[src/rtl/magma_ecb_core.sv]
// rtl/magma_ecb_core.sv - Magma (GOST R 34.12-2015) engine on two 64-bit blocks, one round per clock
module magma_ecb_core (
    input  logic         clk_i,
    input  logic         reset_i,
    input  logic         start_i,
    input  logic         decrypt_i,
    input  logic [127:0] data_in_i,
    input  logic [255:0] key_i,
    output logic [127:0] data_out_o,
    output logic         done_o,
    output logic         busy_o
);

    typedef enum logic {IDLE, RUN} state_t;

    // Nibble v of entry i holds pi_i(v).
    localparam logic [63:0] SBOX [8] = '{
        64'h1F307D8E9B5A264C,
        64'hF0DB74E1C5A93286,
        64'h069C471EDAF2853B,
        64'hB9E35A076F4D128C,
        64'hC24BE390D618A5F7,
        64'h0E34187BAC296FD5,
        64'h73AD0B4FC19652E8,
        64'h2BC96AF43850DE71
    };

    function automatic logic [31:0] g_fn(input logic [31:0] a, input logic [31:0] k);
        logic [31:0] sum;
        logic [31:0] sub;
        logic [63:0] row;
        logic [5:0]  idx;
        sum = a + k;
        sub = '0;
        for (int i = 0; i < 8; i++) begin
            row = SBOX[i];
            idx = {sum[4*i +: 4], 2'b00};
            sub[4*i +: 4] = row[idx +: 4];
        end
        return {sub[20:0], sub[31:21]};
    endfunction

    // The final round leaves the halves unswapped.
    function automatic logic [63:0] round_fn(input logic [63:0] blk, input logic [31:0] k,
                                             input logic last);
        logic [31:0] t;
        t = blk[63:32] ^ g_fn(blk[31:0], k);
        return last ? {t, blk[31:0]} : {blk[31:0], t};
    endfunction

    state_t         state_q, state_d;
    logic [4:0]     rnd_q, rnd_d;
    logic [255:0]   key_q, key_d;
    logic           dec_q, dec_d;
    logic [127:0]   blk_q, blk_d;
    logic [127:0]   dout_q, dout_d;
    logic           done_q, done_d;

    logic [2:0]     kidx;
    logic [31:0]    rkey;
    logic           last_rnd;
    logic [127:0]   blk_rnd;

    // Reversed key order is simply the bitwise complement of the 3-bit index.
    always_comb begin
        kidx = rnd_q[2:0];
        if (dec_q) begin
            if (rnd_q >= 5'd8) kidx = ~rnd_q[2:0];
        end else begin
            if (rnd_q >= 5'd24) kidx = ~rnd_q[2:0];
        end
    end

    assign rkey     = key_q[{~kidx, 5'b00000} +: 32];
    assign last_rnd = (rnd_q == 5'd31);
    assign blk_rnd  = {round_fn(blk_q[127:64], rkey, last_rnd),
                       round_fn(blk_q[63:0],   rkey, last_rnd)};

    always_comb begin
        state_d = state_q;
        rnd_d   = rnd_q;
        key_d   = key_q;
        dec_d   = dec_q;
        blk_d   = blk_q;
        dout_d  = dout_q;
        done_d  = 1'b0;
        case (state_q)
            IDLE: begin
                if (start_i) begin
                    state_d = RUN;
                    rnd_d   = 5'd0;
                    key_d   = key_i;
                    dec_d   = decrypt_i;
                    blk_d   = data_in_i;
                end
            end
            RUN: begin
                blk_d = blk_rnd;
                rnd_d = rnd_q + 5'd1;
                if (last_rnd) begin
                    dout_d  = blk_rnd;
                    done_d  = 1'b1;
                    state_d = IDLE;
                end
            end
            default: state_d = IDLE;
        endcase
    end

    always_ff @(posedge clk_i) begin
        if (reset_i) begin
            state_q <= IDLE;
            rnd_q   <= '0;
            key_q   <= '0;
            dec_q   <= 1'b0;
            blk_q   <= '0;
            dout_q  <= '0;
            done_q  <= 1'b0;
        end else begin
            state_q <= state_d;
            rnd_q   <= rnd_d;
            key_q   <= key_d;
            dec_q   <= dec_d;
            blk_q   <= blk_d;
            dout_q  <= dout_d;
            done_q  <= done_d;
        end
    end

    assign data_out_o = dout_q;
    assign done_o     = done_q;
    assign busy_o     = (state_q == RUN);

endmodule
[config.mk]
export PLATFORM = ihp-sg13g2
export DESIGN_NAME = magma_ecb_core
export DESIGN_NICKNAME = d
export VERILOG_FILES = /design/src/rtl/magma_ecb_core.sv
export SDC_FILE = /design/constraint.sdc
export NUM_CORES = 1
export LEC_CHECK = 0
export BUFFER_PORTS_ARGS = -buffer_cell sg13g2_buf_2
export CAP_MARGIN = 10
export CELL_PAD_IN_SITES_DETAIL_PLACEMENT = 1
export CELL_PAD_IN_SITES_GLOBAL_PLACEMENT = 2
export CORE_ASPECT_RATIO = 2
export CORE_UTILIZATION = 30
export CTS_BUF_LIST = sg13g2_buf_8
export DETAILED_ROUTE_END_ITERATION = 8
export PLACE_DENSITY = 0.77
export SYNTH_ARGS = -nofsm -noshare
export SYNTH_HDL_FRONTEND = slang
export SYNTH_SLANG_ARGS = --single-unit
export TNS_END_PERCENT = 30
[constraint.sdc]
create_clock -name clk_i -period 5.5 [get_ports clk_i]
set_input_delay 1.1 -clock clk_i [delete_from_list [all_inputs] [get_ports clk_i]]
set_output_delay 1.1 -clock clk_i [all_outputs]
set_load 0.02 [all_outputs]
Yosys cells after proc, flatten, opt, wreduce, memory -nomap -nowiden
Cells that the tools add are included.

Output and inout port bits: 130. Bits of input ports: 388. Register bits: 520.

Reduce and logical (&&, ||, !) cells: 3. $add $sub $neg: 3. Shift-type cells: 17. Mux-type cells: 13. $lt $le $gt $ge: 2. Bitwise gates (word level): 5. Equal/unequal tests: 2.

Operator list (number): $shiftx 64x7->4 const A (16); $pmux 128 s2 (1); $shiftx 256x9->32 (1); $mux 128 (1); $mux 64 (2); $add 32x32->32 (2); $xor 32x32->32 (2); $pmux 5 s2 (1); $mux 3 (3); $not 3->3 (2); $add 5x1->5 const B (1); $eq 5x5->1 const B (1); $ge 5x4->1 const B (1); $ge 5x5->1 const B (1); $mux 5 (1); $reduce_and 2->1 (2); $mux 1 (3); $ne 2x2->1 const B (1); $pmux 1 s2 (1); $reduce_or 2->1 (1); $not 1->1 (1).

Logic depth before layout (Yosys ltp)
Gate-level depths: netlist (run 1).

Depth after elaboration: 10. Gate-level depth with buffers: 31.

Worst setup path before layout (run 1)
No wires, ideal clock.

Path type: register to register. Start: register rnd_q[3]. End: register blk_q[104]. Setup time: 128 ps. Arrival time: 3646 ps. Slack: 1726 ps. Data required time: 5372 ps. Cell stages (with the launch flop): 32. Clock period less this slack: 3774 ps. Path through: dfrbpq_1 > buf_8 > a21o_1 > buf_8 > nand3_1 > buf_1 > and2_1 > buf_2 > buf_8 > mux4_1 > mux2_1 > buf_4 > nand2_1 > nor2b_1 > nand2_1 > or4_1 > buf_4 > a221oi_1 > nor2_2 > or4_1 > buf_4 > a22oi_1 > buf_8 > or4_2 > buf_8 > nand3_1 > buf_4 > xnor2_1 > xnor2_1 > a221oi_1 > mux2_2 > o21ai_1.

Cells in the longest elaborated chain, start to end: 10.

Ends and longest elaborated chain: start: declaration (line 52) `logic [4:0] rnd_q, rnd_d;`; start signal: assignment (line 121) `rnd_q <= rnd_d;`; $ge 5x5->1 or $ge 5x4->1 (tied branches) (line 70, 68); $mux 3 (on tied branches) (line 70, 68); $mux 3 (line 67) `if (dec_q) begin`; $not 3->3 (line 74) `assign rkey = key_q[{~kidx, 5'b00000} +: 32];`; $shiftx 256x9->32 (line 74); $add 32x32->32 (line 33) `sum = a + k;`; $shiftx 64x7->4 (line 38) `sub[4*i +: 4] = row[idx +: 4];`; $xor 32x32->32 (line 47) `t = blk[63:32] ^ g_fn(blk[31:0], k);`; $mux 64 * (line 48) `return last ? {t, blk[31:0]} : {blk[31:0], t};`; $pmux 128 s2 * (line 87) `case (state_q)`; end signal: assignment (line 124) `blk_q <= blk_d;`; end: declaration (line 55) `logic [127:0] blk_q, blk_d;`.

Mark *: on every way between the ends. The rest lies on a longest branch, timed or not. A chain may end at the register's enable or synchronous reset.

Worst setup path in the final report (run 1)
Start: register rnd_q[3]. End: register blk_q[66].

The elaborated chain is that of the path after synthesis.

==> results.sh, run 1 <==
export IMPL_number_of_buffers_added_to_fix_hold_violations_after_cts=0
export IMPL_routed_via_density=6.14
export IMPL_post_drt_wl_per_cell_um=38.1
export IMPL_power_density_nw_per_um2=144
export IMPL_insertion_delay_ps=440
export IMPL_crit_path_start_kind="flop"
export IMPL_port_buffers=517
export IMPL_via_count_of_the_routed_design=30300
export IMPL_hold_ws_ps=283
export IMPL_netlist_top_cells_area="sg13g2_dfrbpq_1 (43%), sg13g2_nand2_1 (11%), sg13g2_a21oi_1 (6.4%), sg13g2_mux2_1 (6.3%), sg13g2_mux4_1 (4.5%)"
export IMPL_gr_total_overflow=0
export IMPL_yosysSeqAreaShare=0.428
export IMPL_grt_pass1_vias=31100
export IMPL_clock_sinks=520
export IMPL_pin_count_of_the_biggest_net_entering_global_routing=17
export IMPL_die_y_um=665
export IMPL_start_util=0.301
export IMPL_detail_route_antenna_nets=0
export IMPL_core_area_um2=197000
export IMPL_synthesis_area_um2=59500
export IMPL_final_fill_count=14400
export IMPL_tritoncts="built"
export IMPL_worst_r2r_startpoint="rnd_q[3]"
export IMPL_cp_startpoint="rnd_q[3]"
export IMPL_cp_max_fo=8
export IMPL_worstHoldPathType="flop to flop"
export IMPL_finalSetupViolations=0
export IMPL_tapcell_inserted=0
export IMPL_dr_first_iter_drc_count=2029
export IMPL_number_of_antenna_violations_at_the_first_check_in_global_routing=2
export IMPL_firstDrtPassIters=4
export IMPL_final_period_utilization=0.932
export IMPL_period_needed_ps=5130
export IMPL_max_freq_mhz=195
export IMPL_timing_hold_worst_start="data_out_o[42]"
export IMPL_vdd_drop_max_v=0.00403
export IMPL_area_growth_syn_to_layout_pct=16.4
export IMPL_finalNetCount=5305
export IMPL_global_route_usage_over_all_layers=0.104
export IMPL_wl_um=188000
export IMPL_num_rows=166
export IMPL_setup_total_negative_slack_ps=0
export IMPL_io_pins=518
export IMPL_drv_fanout=1
export IMPL_cts_htree_levels=4
export IMPL_cts_buffer_depth=3
export IMPL_worst_endpoint_arrival_ps=5420
export IMPL_cts_root_buffer="sg13g2_buf_8"
export IMPL_worstMarginPinSlew_ps=918
export IMPL_max_cap_violations=0
export IMPL_clock_skew_ps=23.8
export IMPL_design_die_area_um2=233000
export IMPL_multiInputGateArea_um2=29700
export IMPL_worst_setup_path_end_kind="flop"
export IMPL_synthDistinctLibCells=40
export IMPL_detailed_place_hpwl_um=159000
export IMPL_crit_path_kind="flop to flop"
export IMPL_place_gp_congestion=0.574
export IMPL_slew_violations=0
export IMPL_seq_area_um2=25500
export IMPL_post_synth_top_area_fraction=0.428
export IMPL_grt_setup_unrepaired="no"
export IMPL_synth_cells=3861
export IMPL_global_route_wire_length_before_repair_um=265000
export IMPL_chipWidth_um=350
export IMPL_failed_checks="fanout limit"
export IMPL_synth_area_per_cell_um2=15.4
export IMPL_max_slew_margin_rel=0.634
export IMPL_status="finished with violations"
export IMPL_yosys_area_top_type="sg13g2_dfrbpq_1"
export IMPL_postSynth_topFlopCell="sg13g2_dfrbpq_1"
export IMPL_cts_clk_slew_worst_paths_ps=30
export IMPL_drive_above_1_share=0.133
export IMPL_synth_warnings=1
export IMPL_crit_required_ps=5800
export IMPL_cts_bufs_inserted=83
export IMPL_drc=0
export IMPL_hold_viol=0
export IMPL_total_leakage_power_nw=7850
export IMPL_postSynthRegisterBits=520
==> what timing repair did <==
| action | 4_1_cts | 5_1_grt |
|---|---|---|
| endpoints found under the setup margin | 0 | 34 |
| setup buffers | 0 | 1 |
| gates resized for setup | 0 | 4 |
==> flip-flops by register name, indices dropped and copies added, names as in the netlist <==
signal	cells
rnd_q	5
key_q	256
busy_o	1
data_out_o	128
dec_q	1
done_o	1
blk_q	128
==> Yosys cell counts (59+ instances only) <==
cell             number
sg13g2_buf_1        362
sg13g2_a21oi_1      421
sg13g2_mux2_1       205
sg13g2_mux4_1        71
sg13g2_xnor2_1      119
sg13g2_nand2_1      884
sg13g2_o21ai_1      226
sg13g2_nor2_1       156
sg13g2_dfrbpq_1     520
sg13g2_xor2_1        59
sg13g2_a22oi_1      168
sg13g2_or2_1         64
sg13g2_inv_1         82
==> layout by cell type, fill, tap and decap left out, types with 2 or more instances in the layout <==
| cell | instances |
|---|---|
| sg13g2_nor4_1 | 21 |
| sg13g2_mux2_2 | 2 |
| sg13g2_xnor2_1 | 119 |
| sg13g2_mux2_1 | 204 |
| sg13g2_o21ai_1 | 226 |
| sg13g2_nand2_1 | 883 |
| sg13g2_buf_1 | 367 |
| sg13g2_buf_8 | 98 |
| sg13g2_dfrbpq_1 | 520 |
| sg13g2_nand2b_1 | 47 |
| sg13g2_nor2b_1 | 45 |
| sg13g2_a21oi_2 | 7 |
| sg13g2_buf_2 | 528 |
| sg13g2_nand3b_1 | 6 |
| sg13g2_or4_1 | 9 |
| sg13g2_or2_1 | 64 |
| sg13g2_nor3_2 | 2 |
| sg13g2_mux4_1 | 71 |
| sg13g2_and3_1 | 9 |
| sg13g2_and4_1 | 9 |
| sg13g2_nand3_1 | 41 |
| sg13g2_nor3_1 | 43 |
| sg13g2_tiehi | 520 |
| sg13g2_or3_1 | 20 |
| sg13g2_inv_1 | 84 |
| sg13g2_a21o_1 | 53 |
| sg13g2_nor2_1 | 156 |
| sg13g2_nand2_2 | 3 |
| sg13g2_xor2_1 | 59 |
| sg13g2_a221oi_1 | 48 |
| sg13g2_nor4_2 | 4 |
| sg13g2_and2_1 | 45 |
| sg13g2_nor2_2 | 3 |
| sg13g2_a21oi_1 | 421 |
| sg13g2_nand4_1 | 21 |
| sg13g2_inv_2 | 2 |
| sg13g2_a22oi_1 | 168 |
| sg13g2_or4_2 | 2 |
==> per-stage QoR <==
step / power, W / setup slack (ps) / instance area [um^2] / util / cells
after CTS: 0.00998 / 199 / 69200 / 0.351 / 4932
after global placement: 0.00757 / 310 / 66900 / 0.339 / 4831
after floorplan: 0.00691 / 1730 / 63200 / - / 4380
after global routing: 0.0103 / 0.632 / 69200 / 0.351 / 4933
after detailed placement: 0.00760 / 219 / 66900 / 0.339 / 4831
final: 0.00995 / 372 / 69200 / 0.351 / 4934
==> logic make-up after synthesis <==
| logic type | Yosys count | share of synthesized area |
|---|---|---|
| and+or+nand+nor | 1434 | 0.194 |
| AOI/OAI and AO/OA | 923 | 0.154 |
| buffers and inverters | 528 | 0.0721 |
| DFF | 520 | 0.428 |
| muxes | 277 | 0.108 |
| xor gates and xnor gates | 178 | 0.0434 |
| other | 1 | 0.000122 |
==> worst max-delay path, cell delays in order, from the launching register on <==
cell and delay, ps:
sg13g2_dfrbpq_1 220, sg13g2_buf_1 140, sg13g2_a21o_1 160, sg13g2_buf_1 150, sg13g2_nand3_1 140, sg13g2_and2_1 360
sg13g2_buf_2 260, sg13g2_buf_1 270, sg13g2_mux4_1 200, sg13g2_mux2_1 270, sg13g2_buf_1 210, sg13g2_and2_1 130
sg13g2_nor2b_1 270, sg13g2_nand2_1 180, sg13g2_nor3_1 190, sg13g2_a21oi_2 120, sg13g2_a21oi_1 100, sg13g2_a21oi_1 70
sg13g2_xnor2_1 260, sg13g2_nor3_1 110, sg13g2_a21o_1 120, sg13g2_a221oi_1 590, sg13g2_buf_1 200, sg13g2_xnor2_1 150
sg13g2_o21ai_1 100
==> routing by layer <==
layer   track usage  wire length [um]
Metal2        0.282            109000
Metal3        0.138             70600
Metal4      0.00759              8590
Metal5            0                17
==> power by group <==
| group | internal [W] | total, W | switching, W |
|---|---|---|---|
| Combinational | 0.000769 | 0.00197 | 0.00120 |
| Clock | 0.00130 | 0.00240 | 0.00109 |
| Sequential | 0.00538 | 0.00558 | 0.000203 |
==> final timing paths <==
| path | to | slack [ps] | cells past startpoint |
|---|---|---|---|
| setup / recovery | blk_q[66] | 370 | 24 |
| hold / removal | data_out_o[42] | 280 | 2 |
| setup reg to reg | blk_q[66] | 370 | 24 |
| hold reg to reg | data_out_o[42] | 280 | 2 |
==> final cells by class <==
| type | count | share of cell area |
|---|---|---|
| Inverter | 83 | 0.00655 |
| Sequential cell | 520 | 0.368 |
| Timing Repair Buffer | 897 | 0.108 |
| Tie cell | 520 | 0.0545 |
| Clock inverter | 4 | 0.000419 |
| Antenna cell | 1 | 0.0000786 |
| Multi-Input combinational cell | 2812 | 0.429 |
| Clock buffer | 97 | 0.0330 |
Note: power is estimated with default switching activity, not from simulation.
==> inputs of run 2 (changes only) <==
Settings changed: PLACE_DENSITY 0.77 to default, PLACE_DENSITY_LB_ADDON from default to 0.2.
==> run 2 against run 1 <==
The run still ends with fanout limit unresolved. Die area stayed put. Clock skew fell by 1.5 ps. Clock power barely moved. Maximum frequency grew 2.4%. Via count fell by 0.59%. Wire length is 4.0% higher. Sequential share of layout area about the same. Cell area hardly changed. Sequential cell count did not move. Count of clock-buffer cells in the layout increased by 1.
==> results.sh, run 2 (synthesized netlist as in run 1, its figures left out) <==
export IMPL_reg2reg_depth=24
export IMPL_finalNetCount=5310
export IMPL_drive_above_1_share=0.133
export IMPL_most_common_layout_cells="sg13g2_nand2_1 (884), sg13g2_buf_2 (535), sg13g2_dfrbpq_1 (520), sg13g2_tiehi (520), sg13g2_a21oi_1 (421)"
export IMPL_via_count_of_the_routed_design=30100
export IMPL_worstMarginPinSlew_ps=911
export IMPL_multiInputGateArea_um2=29700
export IMPL_post_cts_resize_count=0
export IMPL_max_freq_mhz=200
export IMPL_layout_cells_most_common="sg13g2_nand2_1"
export IMPL_core_area_um2=197000
export IMPL_period_needed_ps=5010
export IMPL_worst_endpoint_arrival_ps=5300
export IMPL_global_route_usage_over_all_layers=0.107
export IMPL_chipWidth_um=350
export IMPL_drv_fanout=1
export IMPL_num_rows=166
export IMPL_drc=0
export IMPL_finalSetupViolations=0
export IMPL_wl_um=195000
export IMPL_pin_count_of_the_biggest_net_entering_global_routing=17
export IMPL_place_gp_congestion=0.556
export IMPL_detailed_place_hpwl_um=166000
export IMPL_power_density_nw_per_um2=144
export IMPL_slew_violations=0
export IMPL_area_growth_syn_to_layout_pct=16.5
export IMPL_final_period_utilization=0.910
export IMPL_io_pins=518
export IMPL_tritoncts="built"
export IMPL_cts_buffer_depth=3
export IMPL_post_layout_total_power_w=0.0100
export IMPL_tapcell_inserted=0
export IMPL_cts_htree_levels=4
export IMPL_hold_path_depth=2
export IMPL_crit_path_start_kind="flop"
export IMPL_largest_reg_flops=256
export IMPL_design_die_area_um2=233000
export IMPL_worst_r2r_startpoint="rnd_q[2]"
export IMPL_failed_checks="fanout limit"
export IMPL_clock_skew_ps=22.4
export IMPL_insertion_delay_ps=420
export IMPL_die_y_um=665
export IMPL_placed_cell_area_um2=66900
export IMPL_grt_pass1_vias=31200
export IMPL_max_slew_margin_rel=0.637
export IMPL_number_of_antenna_violations_at_the_first_check_in_global_routing=6
export IMPL_stdcell_area_um2=69300
export IMPL_timing_hold_worst_start="data_out_o[57]"
export IMPL_regMostFlops="key_q"
export IMPL_cts_clk_slew_worst_paths_ps=40
export IMPL_hold_viol=0
export IMPL_grt_setup_unrepaired="no"
export IMPL_seq_area_um2=25500
export IMPL_global_route_wire_length_before_repair_um=270000
export IMPL_detail_route_antenna_nets=0
export IMPL_gr_total_overflow=0
export IMPL_worst_setup_path_end_kind="flop"
export IMPL_worstHoldPathType="flop to flop"
export IMPL_crit_required_ps=5790
export IMPL_dr_first_iter_drc_count=1847
export IMPL_port_buffers=517
export IMPL_post_drt_wl_per_cell_um=39.5
export IMPL_clock_sinks=520
export IMPL_status="finished with violations"
export IMPL_crit_path_kind="flop to flop"
export IMPL_reg2reg_slack_ps=490
export IMPL_total_leakage_power_nw=7850
export IMPL_whs_endpoint="data_out_o[57]"
export IMPL_final_fill_count=14400
export IMPL_firstDrtPassIters=5
export IMPL_setup_total_negative_slack_ps=0
export IMPL_cts_root_buffer="sg13g2_buf_8"
export IMPL_routed_via_density=6.10
export IMPL_cts_bufs_inserted=83
export IMPL_start_util=0.301
export IMPL_rr_endpoint="blk_q[23]"
export IMPL_vdd_drop_max_v=0.00406
export IMPL_cp_max_fo=8
export IMPL_max_cap_violations=0
==> run 2: cell count changes in the layout (fill, tap and decap cells not counted), sizes merged <==
cell / delta
buf: +6
==> run 2: layer usage <==
layer | wire length (um) | GRT usage
Metal2 | 113000 | 0.292
Metal3 | 73800 | 0.144
Metal4 | 8030 | 0.00592
Metal5 | 34 | 0
==> run 2: repair_timing <==
item | CTS | global route
hold buffers | 0 | 0
endpoints found under the setup margin | 0 | 12
setup buffers | 0 | 3
==> run 2: cell type report <==
class,count,share of cell area
Multi-Input combinational cell,2812,0.429
Sequential cell,520,0.368
Timing Repair Buffer,902,0.109
Tie cell,520,0.0545
Clock buffer,98,0.0334
Inverter,83,0.00655
Clock inverter,4,0.000340
Antenna cell,1,0.0000785
==> run 2: worst max-delay path: stages (launching register included) <==
cell and delay [ps]:
sg13g2_dfrbpq_1 260, sg13g2_buf_2 190, sg13g2_buf_2 150, sg13g2_buf_1 180, sg13g2_buf_1 200, sg13g2_buf_1 210
sg13g2_mux2_1 200, sg13g2_mux4_1 250, sg13g2_nor2_1 100, sg13g2_a21oi_2 130, sg13g2_buf_2 190, sg13g2_or2_1 120
sg13g2_o21ai_1 210, sg13g2_and2_1 190, sg13g2_a221oi_1 140, sg13g2_or3_1 210, sg13g2_a21oi_1 140, sg13g2_nor3_1 80
sg13g2_o21ai_1 130, sg13g2_xnor2_1 330, sg13g2_xor2_1 140, sg13g2_a221oi_1 620, sg13g2_xnor2_1 240, sg13g2_o21ai_1 140
sg13g2_nor2b_1 120
==> run 2: worst max path at each step <==
stage                        start         end  slack, ps
after CTS                 rnd_q[4]  blk_q[104]        380
after detailed placement  rnd_q[4]  blk_q[104]        410
after global placement    rnd_q[4]  blk_q[104]        510
after floorplan           rnd_q[3]  blk_q[104]       1730
final                     rnd_q[2]   blk_q[23]        490
after global routing      rnd_q[0]  blk_q[106]         20
==> run 2: through the flow <==
step	hold slack [ps]	utilization	std cells	worst slack [ps]
6_report	283	0.351	4940	495
5_1_grt	303	0.351	4940	19.6
4_1_cts	286	0.351	4936	384
3_5_place_dp	275	0.339	4834	410
3_3_place_gp	273	0.339	4834	506
2_1_floorplan	277	-	4380	1730
==> run 2: where the power goes <==
| group | internal (W) | switching [W] |
|---|---|---|
| combinational | 0.000768 | 0.00123 |
| sequential | 0.00538 | 0.000211 |
| clock | 0.00131 | 0.00109 |
==> inputs of run 3 (changes only) <==
Settings changed: SETUP_SLACK_MARGIN from default to 0.5.
Clock period 5.5 ns to 5.1 ns, I/O delays scaled along.
==> run 3 against run 2 <==
The run still ends with fanout limit unresolved. Non-clock buffer count rose by 110. Combinational power rose by 12%. Sequential cell count stayed put.
==> results.sh, run 3 (synthesized netlist as in run 1, its figures left out) <==
export IMPL_vdd_drop_max_v=0.00397
export IMPL_core_area_um2=197000
export IMPL_cts_bufs_inserted=83
export IMPL_global_route_wire_length_before_repair_um=271000
export IMPL_chipWidth_um=350
export IMPL_worst_path_dominant_cell_family="compound AO/OA/AOI/OAI gates"
export IMPL_cpMostUsedCell="sg13g2_a221oi_1"
export IMPL_drc=0
export IMPL_regMostFlops="key_q"
export IMPL_port_buffers=517
export IMPL_post_drt_wl_per_cell_um=38.7
export IMPL_number_of_antenna_violations_at_the_first_check_in_global_routing=4
export IMPL_finalSetupViolations=0
export IMPL_period_needed_ps=4290
export IMPL_crit_path_cell_trace="buf_2 -> buf_1 -> mux4_1 -> mux2_2 -> a221oi_1 -> a221oi_1 -> a221oi_1 -> o21ai_1 -> and2_1 -> a221oi_1 -> or3_1 -> a21oi_1 -> nor3_1 -> o21ai_1 -> xnor2_1 -> buf_2 -> a22oi_1 -> nor2b_1 -> xnor2_1 -> o21ai_1 -> nor2b_1"
export IMPL_grt_pass1_vias=31300
export IMPL_cts_clk_slew_worst_paths_ps=40
export IMPL_wl_metal4_um=6820
export IMPL_max_freq_mhz=233
export IMPL_global_route_usage_over_all_layers=0.107
export IMPL_drive_above_1_share=0.143
export IMPL_crit_path_kind="flop to flop"
export IMPL_routed_via_density=6.02
export IMPL_dr_first_iter_drc_count=1820
export IMPL_clock_skew_ps=20.7
export IMPL_grt_setup_unrepaired="no"
export IMPL_power_density_nw_per_um2=155
export IMPL_place_gp_congestion=0.557
export IMPL_worst_setup_path_end_kind="flop"
export IMPL_design_die_area_um2=233000
export IMPL_hold_viol=0
export IMPL_wirelength_metal2_um=115000
export IMPL_status="finished with violations"
export IMPL_gr_total_overflow=0
export IMPL_worstHoldPathType="flop to flop"
export IMPL_insertion_delay_ps=410
export IMPL_firstDrtPassIters=5
export IMPL_routed_wl_metal3_um=73200
export IMPL_slew_violations=0
export IMPL_placement_setup_worst_slack_ps=343
export IMPL_detail_route_antenna_nets=0
export IMPL_cts_root_buffer="sg13g2_buf_8"
export IMPL_die_y_um=665
export IMPL_hold_ws_ps=280
export IMPL_most_common_layout_cells="sg13g2_nand2_1 (881), sg13g2_buf_2 (559), sg13g2_tiehi (520)"
export IMPL_stdcell_area_um2=70400
export IMPL_start_util=0.301
export IMPL_max_slew_margin_rel=0.636
export IMPL_worstMarginPinSlew_ps=913
export IMPL_crit_path_start_kind="flop"
export IMPL_final_fill_count=14400
export IMPL_max_cap_violations=0
export IMPL_failed_checks="fanout limit"
export IMPL_wl_um=195000
export IMPL_cp_max_fo=8
export IMPL_tapcell_inserted=0
export IMPL_io_pins=518
export IMPL_cts_htree_levels=4
export IMPL_crit_required_ps=5390
export IMPL_total_leakage_power_nw=7790
export IMPL_setup_total_negative_slack_ps=0
export IMPL_drv_fanout=1
export IMPL_worst_endpoint_arrival_ps=4570
export IMPL_crit_path_top_delay_cell="sg13g2_nor2b_1"
export IMPL_critPathBufInv=3
export IMPL_postLayoutSetupSlackWorst_ps=812
export IMPL_layout_cells_most_common="sg13g2_nand2_1"
export IMPL_final_period_utilization=0.841
export IMPL_placed_cell_area_um2=67500
export IMPL_via_count_of_the_routed_design=30400
export IMPL_finalNetCount=5420
export IMPL_area_growth_syn_to_layout_pct=18.3
export IMPL_pin_count_of_the_biggest_net_entering_global_routing=17
export IMPL_crit_path_max_incr_delay_ps=350
export IMPL_tritoncts="built"
export IMPL_largest_reg_flops=256
export IMPL_detailed_place_hpwl_um=165000
export IMPL_num_rows=166
export IMPL_clock_sinks=520
export IMPL_cts_buffer_depth=3
==> run 3: routing by layer <==
metal / GRT usage / share of wire / up-vias
Metal5: 0 / 0.00010 / -
Metal3: 0.143 / 0.37 / 590
Metal2: 0.293 / 0.59 / 14300
Metal1: - / - / 15500
Metal4: 0.00544 / 0.035 / 6
==> run 3: power breakdown <==
part           internal [W]  switching, W
Sequential          0.00580      0.000224
Combinational      0.000891       0.00135
Clock               0.00141       0.00119
==> run 3: stage by stage <==
stage	instances	power, W	util
2_1_floorplan	4380	0.00745	-
3_3_place_gp	4897	0.00827	0.342
3_5_place_dp	4897	0.00829	0.342
4_1_cts	5000	0.0109	0.354
5_1_grt	5049	0.0113	0.357
6_report	5050	0.0109	0.357
==> run 3: layout make-up <==
type                    instances  area (um^2)  area share
multi-input cells            2812        29800       0.424
flip-flops and latches        520        25500       0.362
repair buffers               1012         8520       0.121
tie cells                     520         3770      0.0536
clock buffers                  98         2310      0.0328
inverters                      83          454     0.00644
clock inverters                 3         20.0    0.000284
diodes                          2         10.9    0.000155
==> run 3: path summary, 6_finish.rpt <==
kind                   from             end  slack (ps)  depth (start not counted)
max                rnd_q[0]       blk_q[24]         810                         21
min          data_out_o[38]  data_out_o[38]         280                          2
max reg2reg        rnd_q[0]       blk_q[24]         810                         21
min reg2reg  data_out_o[38]  data_out_o[38]         280                          2
==> run 3: tightest hold or removal path, delay by kind of cell (launching register included) <==
kind             cells  cell delay (ps)
flip-flops           1              180
AND/OR/NAND/NOR      2               70
==> run 3: repair_timing <==
action,CTS,global route
setup endpoints to repair,45,114
setup buffers,2,48
pin swaps,1,32
hold buffers,0,0
gates resized for setup,5,40
gates cloned,0,0
